File: src/rtl/uart_rx_loader.sv
// Serial 8N1-style receiver feeding a parallel load register: N-bit word plus one-cycle load
// strobe on a good frame, one-cycle frame_err strobe when the stop bit samples low.
module uart_rx_loader #(
   parameter int unsigned N            = 8,
   parameter int unsigned CLKS_PER_BIT = 16
) (
   input  logic         clk,
   input  logic         reset,
   input  logic         rx,
   output logic [N-1:0] data,
   output logic         load,
   output logic         frame_err,
   output logic         busy
);

   localparam int unsigned CW = $clog2(CLKS_PER_BIT);
   localparam int unsigned BW = $clog2(N + 1);

   localparam logic [CW-1:0] DivLast = CW'(CLKS_PER_BIT - 1);
   localparam logic [CW-1:0] DivHalf = CW'(CLKS_PER_BIT / 2 - 1);
   localparam logic [BW-1:0] BitLast = BW'(N - 1);

   typedef enum logic [1:0] {
      StIdle,
      StStart,
      StData,
      StStop
   } state_e;

   state_e          state_q;
   logic            rx_meta_q;
   logic            rx_s_q;
   logic            rx_d_q;
   logic [CW-1:0]   div_q;
   logic [BW-1:0]   bit_q;
   logic [N-1:0]    shreg_q;
   logic [N-1:0]    data_q;
   logic            load_q;
   logic            ferr_q;
   logic [N:0]      shift_in;

   // New bit enters at the top so that after N shifts bit k sits in shreg[k].
   always_comb begin
      shift_in = {rx_s_q, shreg_q};
   end

   always_ff @(posedge clk) begin
      if (reset) begin
         state_q   <= StIdle;
         rx_meta_q <= 1'b1;
         rx_s_q    <= 1'b1;
         rx_d_q    <= 1'b1;
         div_q     <= '0;
         bit_q     <= '0;
         shreg_q   <= '0;
         data_q    <= '0;
         load_q    <= 1'b0;
         ferr_q    <= 1'b0;
      end else begin
         rx_meta_q <= rx;
         rx_s_q    <= rx_meta_q;
         rx_d_q    <= rx_s_q;
         load_q    <= 1'b0;
         ferr_q    <= 1'b0;
         case (state_q)
            StIdle: begin
               if (rx_d_q && !rx_s_q) begin
                  state_q <= StStart;
                  div_q   <= '0;
               end
            end
            StStart: begin
               if (div_q == DivHalf) begin
                  div_q   <= '0;
                  bit_q   <= '0;
                  state_q <= rx_s_q ? StIdle : StData;
               end else begin
                  div_q <= div_q + CW'(1);
               end
            end
            StData: begin
               if (div_q == DivLast) begin
                  div_q   <= '0;
                  shreg_q <= shift_in[N:1];
                  if (bit_q == BitLast) begin
                     state_q <= StStop;
                  end else begin
                     bit_q <= bit_q + BW'(1);
                  end
               end else begin
                  div_q <= div_q + CW'(1);
               end
            end
            StStop: begin
               if (div_q == DivLast) begin
                  div_q   <= '0;
                  state_q <= StIdle;
                  if (rx_s_q) begin
                     data_q <= shreg_q;
                     load_q <= 1'b1;
                  end else begin
                     ferr_q <= 1'b1;
                  end
               end else begin
                  div_q <= div_q + CW'(1);
               end
            end
            default: state_q <= StIdle;
         endcase
      end
   end

   assign data      = data_q;
   assign load      = load_q;
   assign frame_err = ferr_q;
   assign busy      = (state_q != StIdle);

endmodule

File: config.mk
export PLATFORM = asap7
export DESIGN_NAME = uart_rx_loader
export DESIGN_NICKNAME = d
export VERILOG_FILES = /design/src/rtl/uart_rx_loader.sv
export SDC_FILE = /design/constraint.sdc
export NUM_CORES = 1
export LEC_CHECK = 0
export BUFFER_PORTS_ARGS = -buffer_cell BUFx2_ASAP7_75t_R
export CORE_ASPECT_RATIO = 1.4
export CORE_UTILIZATION = 30
export CORNER = TC
export DETAILED_ROUTE_END_ITERATION = 10
export SLEW_MARGIN = 20
export SYNTH_ARGS = -nofsm -noshare
export SYNTH_HDL_FRONTEND = slang
export SYNTH_SLANG_ARGS = --single-unit
File: constraint.sdc
# times in ps, capacitances in fF
create_clock -name clk -period 340 [get_ports clk]
set_input_delay 34 -clock clk [delete_from_list [all_inputs] [get_ports clk]]
set_output_delay 34 -clock clk [all_outputs]
set_load 2 [all_outputs]
File: asap7_excerpts/config.mk
# From asap7/config.mk (excerpt)
# A value set with ?= is a default, which the design's own settings replace.
export DONT_USE_CELLS          = *x1p*_ASAP7* *xp*_ASAP7*
export DONT_USE_CELLS          += SDF* ICG*
export PLACE_DENSITY ?= 0.60
export MIN_ROUTING_LAYER       ?= M2
export MIN_CLK_ROUTING_LAYER   ?= M4
export MAX_ROUTING_LAYER       ?= M7
File: asap7_excerpts/tech.lef
# From asap7/lef/asap7_tech_1x_201209.lef (excerpt)
LAYER M1
  TYPE ROUTING ;
  DIRECTION VERTICAL ;
  PITCH 0.036 ;
  WIDTH 0.018 ;
END M1
LAYER M2
  TYPE ROUTING ;
  DIRECTION HORIZONTAL ;
  WIDTH 0.018 ;
  PITCH 0.045 0.036 ;
END M2
LAYER M3
  TYPE ROUTING ;
  DIRECTION VERTICAL ;
  PITCH 0.036 ;
  WIDTH 0.018 ;
END M3
LAYER M4
  TYPE ROUTING ;
  DIRECTION HORIZONTAL ;
  PITCH 0.048 ;
  WIDTH 0.024 ;
END M4
LAYER M5
  TYPE ROUTING ;
  DIRECTION VERTICAL ;
  PITCH 0.048 ;
  WIDTH 0.024 ;
END M5
LAYER M6
  TYPE ROUTING ;
  DIRECTION HORIZONTAL ;
  PITCH 0.064 ;
  WIDTH 0.032 ;
END M6
LAYER M7
  TYPE ROUTING ;
  DIRECTION VERTICAL ;
  PITCH 0.064 ;
  WIDTH 0.032 ;
  TYPE ROUTING ;
  DIRECTION VERTICAL ;
END M7
# From asap7/lef/asap7sc7p5t_28_R_1x_220121a.lef (excerpt)
SITE asap7sc7p5t
  CLASS CORE ;
  SIZE 0.054 BY 0.270 ;
END asap7sc7p5t
File: asap7_excerpts/setRC.tcl
# From asap7/setRC.tcl (excerpt)
# Resistance in kohm and capacitance in fF, per um of wire. Final timing uses extracted values instead.
set_layer_rc -layer M2 -resistance 4.62311E-02 -capacitance 1.84542E-01
set_layer_rc -layer M3 -resistance 3.63251E-02 -capacitance 1.53955E-01
set_layer_rc -layer M4 -resistance 2.03083E-02 -capacitance 1.89434E-01
set_layer_rc -layer M5 -resistance 1.93005E-02 -capacitance 1.71593E-01
set_layer_rc -layer M6 -resistance 1.18619E-02 -capacitance 1.76146E-01
set_layer_rc -layer M7 -resistance 1.25311E-02 -capacitance 1.47030E-01
set_wire_rc -signal -resistance 3.23151E-02 -capacitance 1.73323E-01
set_wire_rc -clock -resistance 5.13971E-02 -capacitance 1.44549E-01
File: asap7_excerpts/cells.lib
/* Excerpt of the cell library that the flow read, with its values unchanged. Cells: for some kinds
   of gate, the type with the most instances after synthesis of run 1. Some cells of the worst setup
   path after synthesis of run 1 are included. Delay tables are given for some arcs of that path,
   cut to the rows and columns near its slews and loads. Where several tables fit an arc's edges,
   the slowest sets its delay; tables that set no delay on this path are left out. All files have
   the units and conditions of the first. Everything else is left out. */
/* asap7/lib/NLDM/asap7sc7p5t_INVBUF_RVT_TT_nldm_220122.lib.gz */
library (asap7sc7p5t_INVBUF_RVT_TT_nldm_211120) {
  delay_model : table_lookup;
  capacitive_load_unit (1,ff);
  leakage_power_unit : "1pW";
  time_unit : "1ps";
  voltage_unit : "1V";
  nom_temperature : 25;
  nom_voltage : 0.7;
  operating_conditions (PVT_0P7V_25C) {
    process : 1;
    temperature : 25;
    voltage : 0.7;
  }
  lu_table_template (delay_template_7x7_x1) {
    variable_1 : input_net_transition;
    variable_2 : total_output_net_capacitance;
  }
  cell (BUFx6f_ASAP7_75t_R) {
    area : 0.1458;
    pin (Y) {
      direction : output;
      function : "A";
      max_capacitance : 184.32;
      timing () {
        related_pin : "A";
        timing_sense : positive_unate;
        timing_type : combinational;
        cell_fall (delay_template_7x7_x1) {
          index_1 ("5, 10, 20");
          index_2 ("5.76, 11.52");
          values ( \
            "18.1043, 21.8641", \
            "19.9362, 23.7036", \
            "23.4789, 27.2467" \
          );
        }
      }
    }
    pin (A) {
      direction : input;
      capacitance : 1.20287;
      rise_capacitance : 1.20169;
      fall_capacitance : 1.20287;
    }
  }
  cell (INVx1_ASAP7_75t_R) {
    area : 0.04374;
    leakage_power () {
      value : 51.1588;
    }
    pin (Y) {
      direction : output;
      function : "!A";
      max_capacitance : 46.08;
    }
    pin (A) {
      direction : input;
      capacitance : 0.619928;
      rise_capacitance : 0.619928;
      fall_capacitance : 0.619647;
    }
  }
}
/* asap7/lib/NLDM/asap7sc7p5t_OA_RVT_TT_nldm_211120.lib.gz */
library (asap7sc7p5t_OA_RVT_TT_nldm_211120) {
  lu_table_template (delay_template_7x7_x1) {
    variable_1 : input_net_transition;
    variable_2 : total_output_net_capacitance;
  }
  cell (OA211x2_ASAP7_75t_R) {
    area : 0.11664;
    pin (Y) {
      direction : output;
      function : "(A1 * B * C) + (A2 * B * C)";
      max_capacitance : 92.16;
      timing () {
        related_pin : "B";
        timing_sense : positive_unate;
        timing_type : combinational;
        when : "(A1 * !A2 * C)";
        cell_rise (delay_template_7x7_x1) {
          index_1 ("10, 20, 40");
          index_2 ("1.44, 2.88");
          values ( \
            "28.1596, 32.3016", \
            "30.5514, 34.6914", \
            "35.2752, 39.3389" \
          );
        }
      }
    }
    pin (A1) {
      direction : input;
      capacitance : 0.488092;
      rise_capacitance : 0.483123;
      fall_capacitance : 0.488092;
    }
    pin (A2) {
      direction : input;
      capacitance : 0.516908;
      rise_capacitance : 0.516651;
      fall_capacitance : 0.516908;
    }
    pin (B) {
      direction : input;
      capacitance : 0.393812;
      rise_capacitance : 0.393812;
      fall_capacitance : 0.387549;
    }
    pin (C) {
      direction : input;
      capacitance : 0.404454;
      rise_capacitance : 0.404454;
      fall_capacitance : 0.395856;
    }
  }
}
/* asap7/lib/NLDM/asap7sc7p5t_SEQ_RVT_TT_nldm_220123.lib */
library (asap7sc7p5t_SEQ_RVT_TT_nldm_220123) {
  cell (DFFHQNx1_ASAP7_75t_R) {
    area : 0.2916;
    leakage_power () {
      value : 229.737;
    }
    pin (QN) {
      direction : output;
      function : "IQN";
      max_capacitance : 46.08;
    }
    pin (CLK) {
      direction : input;
      capacitance : 0.474736;
      rise_capacitance : 0.474467;
      fall_capacitance : 0.474736;
    }
    pin (D) {
      direction : input;
      capacitance : 0.558822;
      rise_capacitance : 0.558822;
      fall_capacitance : 0.555706;
    }
    ff (IQN,IQNN) {
      clocked_on : "CLK";
      next_state : "!D";
    }
  }
}
/* asap7/lib/NLDM/asap7sc7p5t_SIMPLE_RVT_TT_nldm_211120.lib.gz */
library (asap7sc7p5t_SIMPLE_RVT_TT_nldm_211120) {
  lu_table_template (delay_template_7x7_x1) {
    variable_1 : input_net_transition;
    variable_2 : total_output_net_capacitance;
  }
  cell (NAND2x1_ASAP7_75t_R) {
    area : 0.08748;
    leakage_power () {
      value : 91.2355;
    }
    pin (Y) {
      direction : output;
      function : "(!A) + (!B)";
      max_capacitance : 46.08;
      timing () {
        related_pin : "B";
        timing_sense : negative_unate;
        timing_type : combinational;
        cell_rise (delay_template_7x7_x1) {
          index_1 ("5, 10, 20");
          index_2 ("0.72, 1.44, 2.88");
          values ( \
            "8.419, 11.4826, 17.3441", \
            "10.162, 13.1686, 19.0423", \
            "13.3084, 16.7799, 22.6515" \
          );
        }
      }
    }
    pin (A) {
      direction : input;
      capacitance : 0.990183;
      rise_capacitance : 0.990183;
      fall_capacitance : 0.953971;
    }
    pin (B) {
      direction : input;
      capacitance : 0.990331;
      rise_capacitance : 0.988843;
      fall_capacitance : 0.990331;
    }
  }
  cell (OR4x2_ASAP7_75t_R) {
    area : 0.11664;
    pin (Y) {
      direction : output;
      function : "(A) + (B) + (C) + (D)";
      max_capacitance : 92.16;
      timing () {
        related_pin : "B";
        timing_sense : positive_unate;
        timing_type : combinational;
        cell_fall (delay_template_7x7_x1) {
          index_1 ("20, 40, 80");
          index_2 ("2.88, 5.76");
          values ( \
            "51.0314, 58.4394", \
            "55.7372, 63.1759", \
            "64.3237, 71.7995" \
          );
        }
      }
    }
    pin (A) {
      direction : input;
      capacitance : 0.594252;
      rise_capacitance : 0.594252;
      fall_capacitance : 0.593237;
    }
    pin (B) {
      direction : input;
      capacitance : 0.551577;
      rise_capacitance : 0.539858;
      fall_capacitance : 0.551577;
    }
    pin (C) {
      direction : input;
      capacitance : 0.548324;
      rise_capacitance : 0.536945;
      fall_capacitance : 0.548324;
    }
    pin (D) {
      direction : input;
      capacitance : 0.565738;
      rise_capacitance : 0.553435;
      fall_capacitance : 0.565738;
    }
  }
}
== Yosys cells after proc, flatten, opt, wreduce, memory -nomap -nowiden ==
Index checks and enable logic that the tools add are counted.

* Bits in registers: 31
* Input port bits: 3
* Output and inout port bits: 11
* Logic and storage cells: 54

* Add/subtract/negate cells: 2
* Equality and inequality tests: 12
* Muxes and demuxes: 17
* Bitwise logic cells: 2
* Reductions and logical operators: 11

{| class="wikitable"
|+ Operators by type and width
! operator !! count
|-
| $mux W4 || 6
|-
| $mux W2 || 6
|-
| $ne A2 B2 Y1 const B || 6
|-
| $pmux W4 S3 || 1
|-
| $add A4 B1 Y4 const B || 2
|-
| $eq A4 B3 Y1 const B || 2
|-
| $pmux W2 S4 || 1
|-
| $pmux W4 S2 || 1
|-
| $reduce_and A5 Y1 || 1
|-
| $eq A2 B2 Y1 const B || 2
|-
| $eq A4 B4 Y1 const B || 1
|-
| $reduce_and A4 Y1 || 1
|-
| $reduce_bool A2 Y1 || 2
|-
| $reduce_and A3 Y1 || 1
|-
| $reduce_or A3 Y1 || 1
|-
| $eq A2 B1 Y1 const B || 1
|-
| $logic_not A2 Y1 || 1
|-
| $mux W1 || 2
|-
| $not A1 Y1 || 2
|-
| $reduce_and A2 Y1 || 1
|-
| $reduce_or A2 Y1 || 1
|-
| $logic_and A1 B1 Y1 || 1
|-
| $logic_not A1 Y1 || 1
|}

== Longest topological paths before layout ==
Gate-level depths: netlist of run 1.

* Depth in word-level cells: 4
* Mapped depth: 7
* Depth with buffers taken out: 4

== Worst setup path after synthesis of run 1 ==
Ideal clock, no wire load.

* Path kind: reg-to-reg
* Start: register div_q[0]
* End: register data_q[2], in the netlist data[2]
* Setup time: 20.1 ps
* Arrival time: 247.7 ps
* Required time: 319.9 ps
* Path slack: 72.2 ps
* Stages on the path, launching flop included: 7
* Path buffers: 2
* Clock period less this slack: 267.8 ps
* Path through: DFFHQNx1 OR4x2 OR4x1 BUFx6f BUFx12f NAND2x1 OA211x2

* Word-level cells in the longest chain between the ends: 2

{| class="wikitable"
|+ Ends and longest elaborated chain
! item !! RTL line !! RTL
|-
| from (decl) || 34 || <nowiki>logic [CW-1:0] div_q;</nowiki>
|-
| from (signal assigned) || 78 || <nowiki>div_q <= div_q + CW'(1);</nowiki>
|-
| from (signal assigned) || 91 || <nowiki>div_q <= div_q + CW'(1);</nowiki>
|-
| from (signal assigned) || 105 || <nowiki>div_q <= div_q + CW'(1);</nowiki>
|-
| $eq A4 B4 Y1 || 95 || <nowiki>if (div_q == DivLast) begin</nowiki>
|-
| $reduce_and A3 Y1 (no line) || - ||
|-
| to (signal assigned) || 99 || <nowiki>data_q <= shreg_q;</nowiki>
|-
| to (decl) || 37 || <nowiki>logic [N-1:0] data_q;</nowiki>
|}

No other way between the ends.
A chain may end at the register's enable or synchronous reset.

== Final worst setup path of run 1 ==
* Start: register div_q[1]
* End: register shreg_q[1]

* Word-level cells in the longest chain between the ends: 2

{| class="wikitable"
|+ Ends and longest elaborated chain
! item !! RTL line !! RTL
|-
| $eq A4 B4 Y1 || 82 || <nowiki>if (div_q == DivLast) begin</nowiki>
|-
| $reduce_and A2 Y1 (no line) || - ||
|-
| to (signal assigned) || 84 || <nowiki>shreg_q <= shift_in[N:1];</nowiki>
|-
| to (decl) || 36 || <nowiki>logic [N-1:0] shreg_q;</nowiki>
|}

No other way between the ends.

== Cells and area after synthesis of run 1, for the excerpt's cell types ==
{| class="wikitable"
|+ Cells by type
! library cell !! count !! total area (sq um)
|-
| DFFHQNx1 || 31 || 9.040
|-
| INVx1 || 30 || 1.312
|-
| NAND2x1 || 25 || 2.187
|-
| OA211x2 || 18 || 2.100
|-
| BUFx6f || 2 || 0.292
|-
| OR4x2 || 2 || 0.233
|-
| other types (16) || 45 || 4.651
|-
| total || 153 || 19.814
|}

== Worst setup path after synthesis of run 1, arc by arc ==
Ideal clock, no wire load.

* Path kind: reg-to-reg
* Launch clock arrival: 0.0 ps

{| class="wikitable"
|+ Arcs
! library cell !! timing arc !! edge in and out !! slew at the input (ps) !! output load (fF) !! arc delay (ps) !! arrival at the output (ps)
|-
| DFFHQNx1 || CLK -> QN || rise -> fall || 0.0 || 4.45 || 64.0 || 64.0
|-
| OR4x2 || B -> Y || fall -> fall || 44.9 || 4.12 || 60.0 || 124.0
|-
| OR4x1 || D -> Y || fall -> fall || 27.1 || 1.20 || 43.5 || 167.5
|-
| BUFx6f || A -> Y || fall -> fall || 17.7 || 9.27 || 24.9 || 192.4
|-
| BUFx12f || A -> Y || fall -> fall || 15.3 || 6.14 || 20.1 || 212.6
|-
| NAND2x1 || B -> Y || fall -> rise || 8.9 || 0.39 || 8.4 || 221.0
|-
| OA211x2 || B -> Y || rise -> rise || 14.8 || 0.56 || 26.8 || 247.7
|}

* Arrival time: 247.7 ps
* Required time: 319.9 ps
* Path slack: 72.2 ps

==> impl_metrics.env, run 1 <==
export IMPL_final_antenna_net_count=0
export IMPL_p_seq_frac=0.583
export IMPL_crit_fanout=16
export IMPL_peakVddDrop_v=0.00153
export IMPL_worst_slew_pin_slew_ps=129
export IMPL_grt_overflow=0
export IMPL_io_pins=14
export IMPL_timing_fmax_mhz=3470
export IMPL_hold_path_class="primary input to register"
export IMPL_tns_ps=0
export IMPL_htreeDepth=2
export IMPL_dominantRegCellSynth="DFFHQNx1"
export IMPL_crit_buf_inv=0
export IMPL_fin_crit_sh=0.847
export IMPL_fp_dieW_microns=8.87
export IMPL_max_cap_violations=0
export IMPL_hpwl_microns=198
export IMPL_cp_required_ps=377
export IMPL_clk_latency_ps=51
export IMPL_cellPowerDensity_nw_per_um2=8210
export IMPL_p_clk_frac=0.383
export IMPL_io_buffers=13
export IMPL_drt_first_iter_violations=8
export IMPL_arrival_ps=325
export IMPL_drive_gt1_frac=0.298
export IMPL_core_rowCount=35
export IMPL_netlist_area_sq_um=19.8
export IMPL_clockRootBuffer="BUFx2"
export IMPL_critical_path_class="register to register"
export IMPL_die_area_sq_um=103
export IMPL_core_area_sq_um=64.3
export IMPL_finalCriticalPeriod_ps=288
export IMPL_cts_clk_slew_worst_paths_ps=31
export IMPL_finClkSkew_ps=4.50
export IMPL_r2r_start="div_q[1]"
export IMPL_power_leakage_nw=20.2
export IMPL_r2r_setup_slack_ps=52
export IMPL_hold_path_startpoint="reset"
export IMPL_synth_cell_types=22
export IMPL_tritoncts="built"
export IMPL_clockBufferDepth=2
export IMPL_grt_pass1_vias=1164
export IMPL_crit_end="shreg_q[1]"
export IMPL_status="complete, no violations"
export IMPL_routed_wl_microns=281
export IMPL_yosysWarningCount=1
export IMPL_swShare=0.230
export IMPL_ys_seq_elements=31
export IMPL_p_comb_frac=0.034
export IMPL_max_stage_delay_ps=78
export IMPL_drcViolationCount=0
export IMPL_slew_viol_final=0
export IMPL_cp_top_family="simple AND/OR/NAND/NOR gates"
export IMPL_cp_startpoint="div_q[1]"
export IMPL_vias_per_cell=5.07
export IMPL_clock_sinks=31
export IMPL_grt_max_degree=18
export IMPL_critPathLaunchType="register"
export IMPL_setup_viol=0
export IMPL_diodes=0
export IMPL_finalHoldViolations=0
export IMPL_synth_area_per_cell_sq_um=0.130
export IMPL_worstPathCellList="OR4x2 -> OR3x1 -> NAND2x1 -> OA211x2"
export IMPL_cp_end_kind="register"
export IMPL_rsz0062_at_grt="no"
export IMPL_syn2layout_area_growth_pct=15.1
export IMPL_cp_depth=4
export IMPL_die_height_microns=11.6
export IMPL_first_pass_iters=3
export IMPL_async_reset_ff_frac=0
export IMPL_syn_num_nets=156
export IMPL_start_util=0.308
export IMPL_cts_made_buffers=5
export IMPL_slowest_stage="OR3x1"
export IMPL_grtUsageTotal=0.0364
export IMPL_grt_pass1_wl_microns=482
export IMPL_ys_seq_area_frac=0.456
export IMPL_gp_congestion=0.487
export IMPL_switchingPower_mw=0.0431
export IMPL_routed_via_count=1207
export IMPL_instances_no_fill=238
export IMPL_slew_headroom=0.595
export IMPL_numPlacedInstances=229
export IMPL_fin_nets=170
export IMPL_wl_per_cell_microns=1.18
export IMPL_r2r_end="shreg_q[1]"
export IMPL_ff2ff_path_depth=4
export IMPL_synthCells=153
export IMPL_internal_power_mw=0.144
-- registers in the layout, indices dropped and copies added (netlist names) --
signal	cells
rx_d_q	1
data	8
div_q	4
rx_s_q	1
rx_meta_q	1
bit_q	4
frame_err	1
shreg_q	8
state_q	2
load	1
-- routing by layer --
metal | share of wire | wire [microns] | GRT usage | vias up
M2 | 0.40 | 111 | 0.0719 | 622
M4 | 0.075 | 21 | 0.0198 | 12
M7 | 0 | 0 | 0 | -
M6 | 0 | 0 | 0 | 0
M1 | - | - | - | 532
M5 | 0.025 | 7 | 0.0127 | 0
M3 | 0.50 | 140 | 0.0737 | 41
-- Yosys cell counts (3+ instances only) --
cell type / count / area share
NAND2x1: 25 / 0.11
OA211x2: 18 / 0.11
AOI21x1: 3 / 0.018
BUFx2: 5 / 0.018
OA21x2: 3 / 0.015
INVx1: 30 / 0.066
OR5x1: 4 / 0.024
OR3x1: 6 / 0.026
DFFHQNx1: 31 / 0.46
NOR2x1: 4 / 0.018
AO21x1: 7 / 0.031
OAI21x1: 3 / 0.018
-- per-stage QoR --
| step | worst slack (ps) | instance area, sq um | utilization | total power, mW | hold WS (ps) |
|---|---|---|---|---|---|
| 2_1_floorplan | 72.2 | 19.8 | - | 0.119 | 44.1 |
| 3_3_place_gp | 58.2 | 22.0 | 0.342 | 0.120 | 45.8 |
| 3_5_place_dp | 56.3 | 22.0 | 0.342 | 0.120 | 46.0 |
| 4_1_cts | 53.6 | 22.8 | 0.355 | 0.189 | 7.04 |
| 5_1_grt | 45.1 | 22.8 | 0.355 | 0.194 | 4.95 |
| 6_report | 52.1 | 22.8 | 0.355 | 0.187 | 7.26 |
-- cells in the final DEF, fill, tap and decap left out --
cell and instances:
DFFHQNx1 31, INVx1 30, NAND2x1 25, BUFx2 19, OA211x2 18, AO21x1 7
OR3x1 6, NOR2x1 4, OR5x1 4, OA21x2 3, AOI21x1 3, OAI21x1 3
OR4x2 2, OR4x1 2, OR2x2 2, BUFx3 2, AO31x2 1, AOI211x1 1
AND3x1 1, AND4x1 1, BUFx10 1, INVx3 1, BUFx4f 1
-- worst min-delay path by stage --
stage	endpoint	slack, ps	cells past startpoint
2_1_floorplan	rx_meta_q	44	1
3_3_place_gp	rx_s_q	46	1
3_5_place_dp	rx_s_q	46	1
4_1_cts	div_q[3]	7	2
5_1_grt	div_q[3]	5	2
6_report	div_q[3]	7	2
-- layout make-up --
class | instances | area, sq um
sequential | 31 | 9.04
tap | 70 | 2.04
fill | 328 | 41.5
multi-input combinational | 83 | 8.46
clock buffer | 7 | 0.685
inverter | 30 | 1.31
clock inverter | 1 | 0.0729
timing repair buffer | 16 | 1.20
-- logic make-up after synthesis --
| logic type | Yosys count | share of synthesized area |
|---|---|---|
| AO/OA/AOI/OAI | 36 | 0.208 |
| buffers and inverters | 39 | 0.117 |
| flip-flops | 31 | 0.456 |
| AND/OR/NAND/NOR | 47 | 0.219 |
-- power by group through the flow --
stage | clock (mW) | sequential, mW | combinational [mW]
after floorplan | 0 | 0.113 | 0.00582
after global placement | 0 | 0.114 | 0.00634
after detailed placement | 0 | 0.114 | 0.00634
after CTS | 0.0737 | 0.109 | 0.00654
after global routing | 0.0777 | 0.109 | 0.00691
final | 0.0716 | 0.109 | 0.00643
-- repair_timing --
item,CTS,global route
endpoints found under the hold margin,1,0
hold buffers,1,0
setup buffers,0,0
endpoints found under the setup margin,0,0
gates resized for setup,0,0
No activity file was read; power rests on OpenSTA's default activity.
==> inputs of run 2 (changes only) <==
==> constraint.sdc (replaced) <==
# times in ps, capacitances in fF
create_clock -name clk -period 260 [get_ports clk]
set_input_delay 26 -clock clk [delete_from_list [all_inputs] [get_ports clk]]
set_output_delay 26 -clock clk [all_outputs]
set_load 2 [all_outputs]
==> impl_metrics.env, run 2 (synthesis gave the netlist of run 1 again) <==
export IMPL_status="complete, no violations"
export IMPL_htreeDepth=2
export IMPL_cts_clk_slew_worst_paths_ps=29
export IMPL_core_rowCount=35
export IMPL_busiest_layer="M2"
export IMPL_slew_headroom=0.797
export IMPL_hold_path_class="primary input to register"
export IMPL_grt_pass1_wl_microns=499
export IMPL_clock_sinks=31
export IMPL_hold_depth=3
export IMPL_routed_wl_microns=296
export IMPL_numPlacedInstances=234
export IMPL_tns_ps=0
export IMPL_m4_usage=0.0161
export IMPL_die_height_microns=11.6
export IMPL_max_cap_violations=0
export IMPL_power_leakage_nw=21.7
export IMPL_slew_viol_final=0
export IMPL_clk_latency_ps=50
export IMPL_setup_viol=0
export IMPL_io_buffers=13
export IMPL_timing_fmax_mhz=4070
export IMPL_grt_overflow=0
export IMPL_fillCellCount=331
export IMPL_finClkSkew_ps=4.24
export IMPL_routed_via_count=1253
export IMPL_final_antenna_net_count=0
export IMPL_hold_path_startpoint="rx"
export IMPL_cts_resized=0
export IMPL_critical_path_class="register to register"
export IMPL_cts_made_buffers=5
export IMPL_m2_usage=0.0806
export IMPL_drive_gt1_frac=0.324
export IMPL_worst_slew_pin_slew_ps=64.9
export IMPL_most_common_layout_cells="DFFHQNx1, INVx1, NAND2x1"
export IMPL_diodes=0
export IMPL_r2r_setup_slack_ps=15
export IMPL_r2r_start="state_q[0]"
export IMPL_use_m3=0.0728
export IMPL_drt_first_iter_violations=25
export IMPL_cts_setup_buffers=0
export IMPL_vias_per_cell=5.16
export IMPL_gp_congestion=0.494
export IMPL_clockBufferDepth=2
export IMPL_start_util=0.308
export IMPL_peakVddDrop_v=0.00201
export IMPL_fin_crit_sh=0.944
export IMPL_final_common_cell="DFFHQNx1"
export IMPL_io_pins=14
export IMPL_hpwl_microns=210
export IMPL_syn2layout_area_growth_pct=18.2
export IMPL_cp_required_ps=307
export IMPL_rsz0062_at_grt="no"
export IMPL_fin_nets=176
export IMPL_drcViolationCount=0
export IMPL_grt_pass1_vias=1186
export IMPL_die_area_sq_um=103
export IMPL_finalHoldViolations=0
export IMPL_critPathLaunchType="register"
export IMPL_wl_per_cell_microns=1.22
export IMPL_crit_fanout=7
export IMPL_grtUsageTotal=0.0375
export IMPL_min_to="rx_meta_q"
export IMPL_instances_no_fill=243
export IMPL_cp_end_kind="register"
export IMPL_r2r_end="bit_q[1]"
export IMPL_arrival_ps=292
export IMPL_clockRootBuffer="BUFx2"
export IMPL_cellPowerDensity_nw_per_um2=10300
export IMPL_finalCriticalPeriod_ps=245
export IMPL_fp_dieW_microns=8.87
export IMPL_grt_max_degree=18
export IMPL_first_pass_iters=4
export IMPL_core_area_sq_um=64.3
export IMPL_ff2ff_path_depth=4
export IMPL_tritoncts="built"
==> run 2: cell count changes in the layout (fill, tap and decap cells not counted), sizes merged <==
cell	before	now
BUF	23	29
INV	31	30
==> run 2: area by class of cell <==
class | count | area, sq um | share of cell area
inverter | 30 | 1.31 | 0.0560
timing repair buffer | 22 | 1.82 | 0.0778
clock buffer | 7 | 0.685 | 0.0293
tap | 70 | 2.04 | 0.0872
multi-input combinational | 83 | 8.51 | 0.364
sequential | 31 | 9.04 | 0.386
==> run 2: what timing repair did <==
item,in CTS,in global routing
hold buffers,2,0
endpoints found under the setup margin,0,0
endpoints found under the hold margin,2,0
==> run 2: metrics by stage <==
step           worst slack (ps)  instance area, sq um  total power, mW  hold WS [ps]  utilization
5_1_grt                    9.18                  23.4            0.248          7.59        0.364
3_3_place_gp               20.7                  22.6            0.158          45.9        0.351
3_5_place_dp               19.7                  22.6            0.158          46.0        0.351
6_report                   14.5                  23.4            0.241          11.0        0.364
4_1_cts                    14.6                  23.4            0.243          10.6        0.364
2_1_floorplan             -2.65                  19.9            0.156          36.1            -
==> run 2: metal layers <==
metal / up-vias / wire length, microns
M7: - / 0
M3: 31 / 142
M5: 0 / 9
M4: 13 / 16
M2: 666 / 128
M1: 543 / -
M6: 0 / 0
==> run 2: worst max path at each step <==
stage | slack, ps | end | startpoint | cells past startpoint
after floorplan | -3 | data[2] | div_q[0] | 6
after global placement | 21 | bit_q[1] | div_q[3] | 5
after detailed placement | 20 | bit_q[1] | div_q[3] | 5
after CTS | 15 | bit_q[1] | state_q[0] | 4
after global routing | 9 | bit_q[1] | state_q[0] | 4
final | 15 | bit_q[1] | state_q[0] | 4
==> run 2: report_power, final <==
| group | internal, mW | switching, mW | total [mW] |
|---|---|---|---|
| Sequential | 0.141 | 0.00119 | 0.142 |
| Clock | 0.0426 | 0.0464 | 0.0890 |
| Combinational | 0.00375 | 0.00582 | 0.00958 |
==> run 2: critical path: stages (launching register included) <==
cell      delay [ps]
DFFHQNx1          80
OR4x1             54
OR3x1             40
OA211x2           44
AO21x1            23
==> inputs of run 3 (changes only) <==
--- a/config.mk
+++ b/config.mk
@@ -6,10 +6,13 @@
 export NUM_CORES = 1
 export LEC_CHECK = 0
 export BUFFER_PORTS_ARGS = -buffer_cell BUFx2_ASAP7_75t_R
+export CELL_PAD_IN_SITES_DETAIL_PLACEMENT = 0
+export CELL_PAD_IN_SITES_GLOBAL_PLACEMENT = 1
 export CORE_ASPECT_RATIO = 1.4
 export CORE_UTILIZATION = 30
 export CORNER = TC
 export DETAILED_ROUTE_END_ITERATION = 10
+export PLACE_DENSITY_LB_ADDON = 0.1
 export SLEW_MARGIN = 20
 export SYNTH_ARGS = -nofsm -noshare
 export SYNTH_HDL_FRONTEND = slang
==> impl_metrics.env, run 3 (synthesis gave the netlist of run 1 again) <==
export IMPL_worst_hold_slack_ps=10.8
export IMPL_drcViolationCount=0
export IMPL_io_buffers=13
export IMPL_fp_dieW_microns=8.87
export IMPL_dpl_cell_area_sq_um=22.7
export IMPL_fin_nets=179
export IMPL_grt_pass1_vias=1208
export IMPL_tritoncts="built"
export IMPL_routed_wl_microns=308
export IMPL_tns_ps=0
export IMPL_status="complete, no violations"
export IMPL_wl_m3_microns=158
export IMPL_power_leakage_nw=22.4
export IMPL_htreeDepth=2
export IMPL_crit_fanout=7
export IMPL_drt_first_iter_violations=18
export IMPL_grt_max_degree=18
export IMPL_cp_required_ps=234
export IMPL_postLayoutSetupSlackWorst_ps=11.8
export IMPL_arrival_ps=222
export IMPL_routed_via_count=1285
export IMPL_max_cap_violations=0
export IMPL_clk_latency_ps=51
export IMPL_diodes=0
export IMPL_ff_latch_area_sq_um=9.04
export IMPL_final_util=0.369
export IMPL_grtUsageTotal=0.0399
export IMPL_p_total_mw=0.246
export IMPL_finalInstanceArea_sq_um=23.8
export IMPL_finalCriticalPeriod_ps=248
export IMPL_setup_viol=0
export IMPL_finalHoldViolations=0
export IMPL_vias_per_cell=5.20
export IMPL_switchingPower_mw=0.0567
export IMPL_fillCellCount=312
export IMPL_swShare=0.231
export IMPL_cellPowerDensity_nw_per_um2=10400
export IMPL_cts_resized=0
export IMPL_timing_fmax_mhz=4030
export IMPL_critPathLaunchType="register"
export IMPL_cts_made_buffers=5
export IMPL_grt_pass1_wl_microns=520
export IMPL_p_comb_frac=0.039
export IMPL_cts_clk_slew_worst_paths_ps=29
export IMPL_slew_headroom=0.748
export IMPL_slew_viol_final=0
export IMPL_worst_slew_pin_slew_ps=80.6
export IMPL_fin_crit_sh=0.955
export IMPL_core_rowCount=35
export IMPL_gp_congestion=0.515
export IMPL_die_area_sq_um=103
export IMPL_multi_input_area_sq_um=8.51
export IMPL_final_antenna_net_count=0
export IMPL_finClkSkew_ps=4.79
export IMPL_wl_m2_microns=118
export IMPL_wl_m4_microns=20
export IMPL_most_common_layout_cells="DFFHQNx1, INVx1, NAND2x1"
export IMPL_drive_gt1_frac=0.339
export IMPL_grt_overflow=0
export IMPL_critical_path_class="register to output port"
export IMPL_hpwl_microns=223
export IMPL_clockBufferDepth=2
export IMPL_p_seq_frac=0.579
export IMPL_hold_path_class="primary input to register"
export IMPL_wl_per_cell_microns=1.25
export IMPL_place_ws_ps=3.45
export IMPL_clock_sinks=31
export IMPL_internal_power_mw=0.189
export IMPL_cp_end_kind="output port"
export IMPL_clockRootBuffer="BUFx2"
export IMPL_numPlacedInstances=235
export IMPL_first_pass_iters=2
export IMPL_io_pins=14
export IMPL_die_height_microns=11.6
export IMPL_instances_no_fill=247
export IMPL_final_common_cell="DFFHQNx1"
export IMPL_core_area_sq_um=64.3
export IMPL_peakVddDrop_v=0.00175
export IMPL_rsz0062_at_grt="no"
export IMPL_p_clk_frac=0.382
export IMPL_start_util=0.308
export IMPL_syn2layout_area_growth_pct=19.9
==> run 3: cell count changes in the layout (fill, tap and decap cells not counted), sizes merged <==
cell / before / now
BUF: 29 / 32
INV: 30 / 31
==> run 3: final timing paths <==
path | startpoint | slack [ps] | to | cells after the start
setup / recovery | state_q[1] | 12 | busy | 3
hold reg to reg | rx_meta_q | 46 | rx_s_q | 1
setup reg to reg | state_q[0] | 17 | bit_q[0] | 4
hold / removal | rx | 11 | rx_meta_q | 3
==> run 3: cell type report <==
cell class                      count  area share
Inverter                           30      0.0552
Tap cell                           70      0.0859
Clock buffer                        7      0.0289
Timing Repair Buffer               25      0.0878
Clock inverter                      1     0.00307
Multi-Input combinational cell     83       0.359
Sequential cell                    31       0.381
==> run 3: worst max-delay path: stages (launching register included) <==
cell and delay, ps:
DFFHQNx1 76, BUFx3 35, NAND2x1 29, BUFx2 31
==> run 3: timing repair <==
item	in CTS	in global routing
hold buffers	2	0
endpoints found under the hold margin	4	0
setup endpoints to repair	2	0
setup buffers	2	0
==> run 3: per-layer routing <==
| layer | global-route usage | share of wire | vias to the layer above |
|---|---|---|---|
| M7 | 0 | 0 | - |
| M6 | 0 | 0 | 0 |
| M5 | 0.0171 | 0.036 | 0 |
| M4 | 0.0153 | 0.065 | 14 |
| M3 | 0.0839 | 0.51 | 52 |
| M2 | 0.0776 | 0.38 | 669 |
| M1 | - | - | 550 |
==> run 3: power by group through the flow <==
stage                     logic, mW  registers (mW)  clock network (mW)
after global placement      0.00910           0.149                   0
after floorplan             0.00761           0.148                   0
final                       0.00965           0.142              0.0938
after global routing         0.0103           0.142               0.101
after CTS                   0.00985           0.142              0.0967
after detailed placement    0.00911           0.149                   0
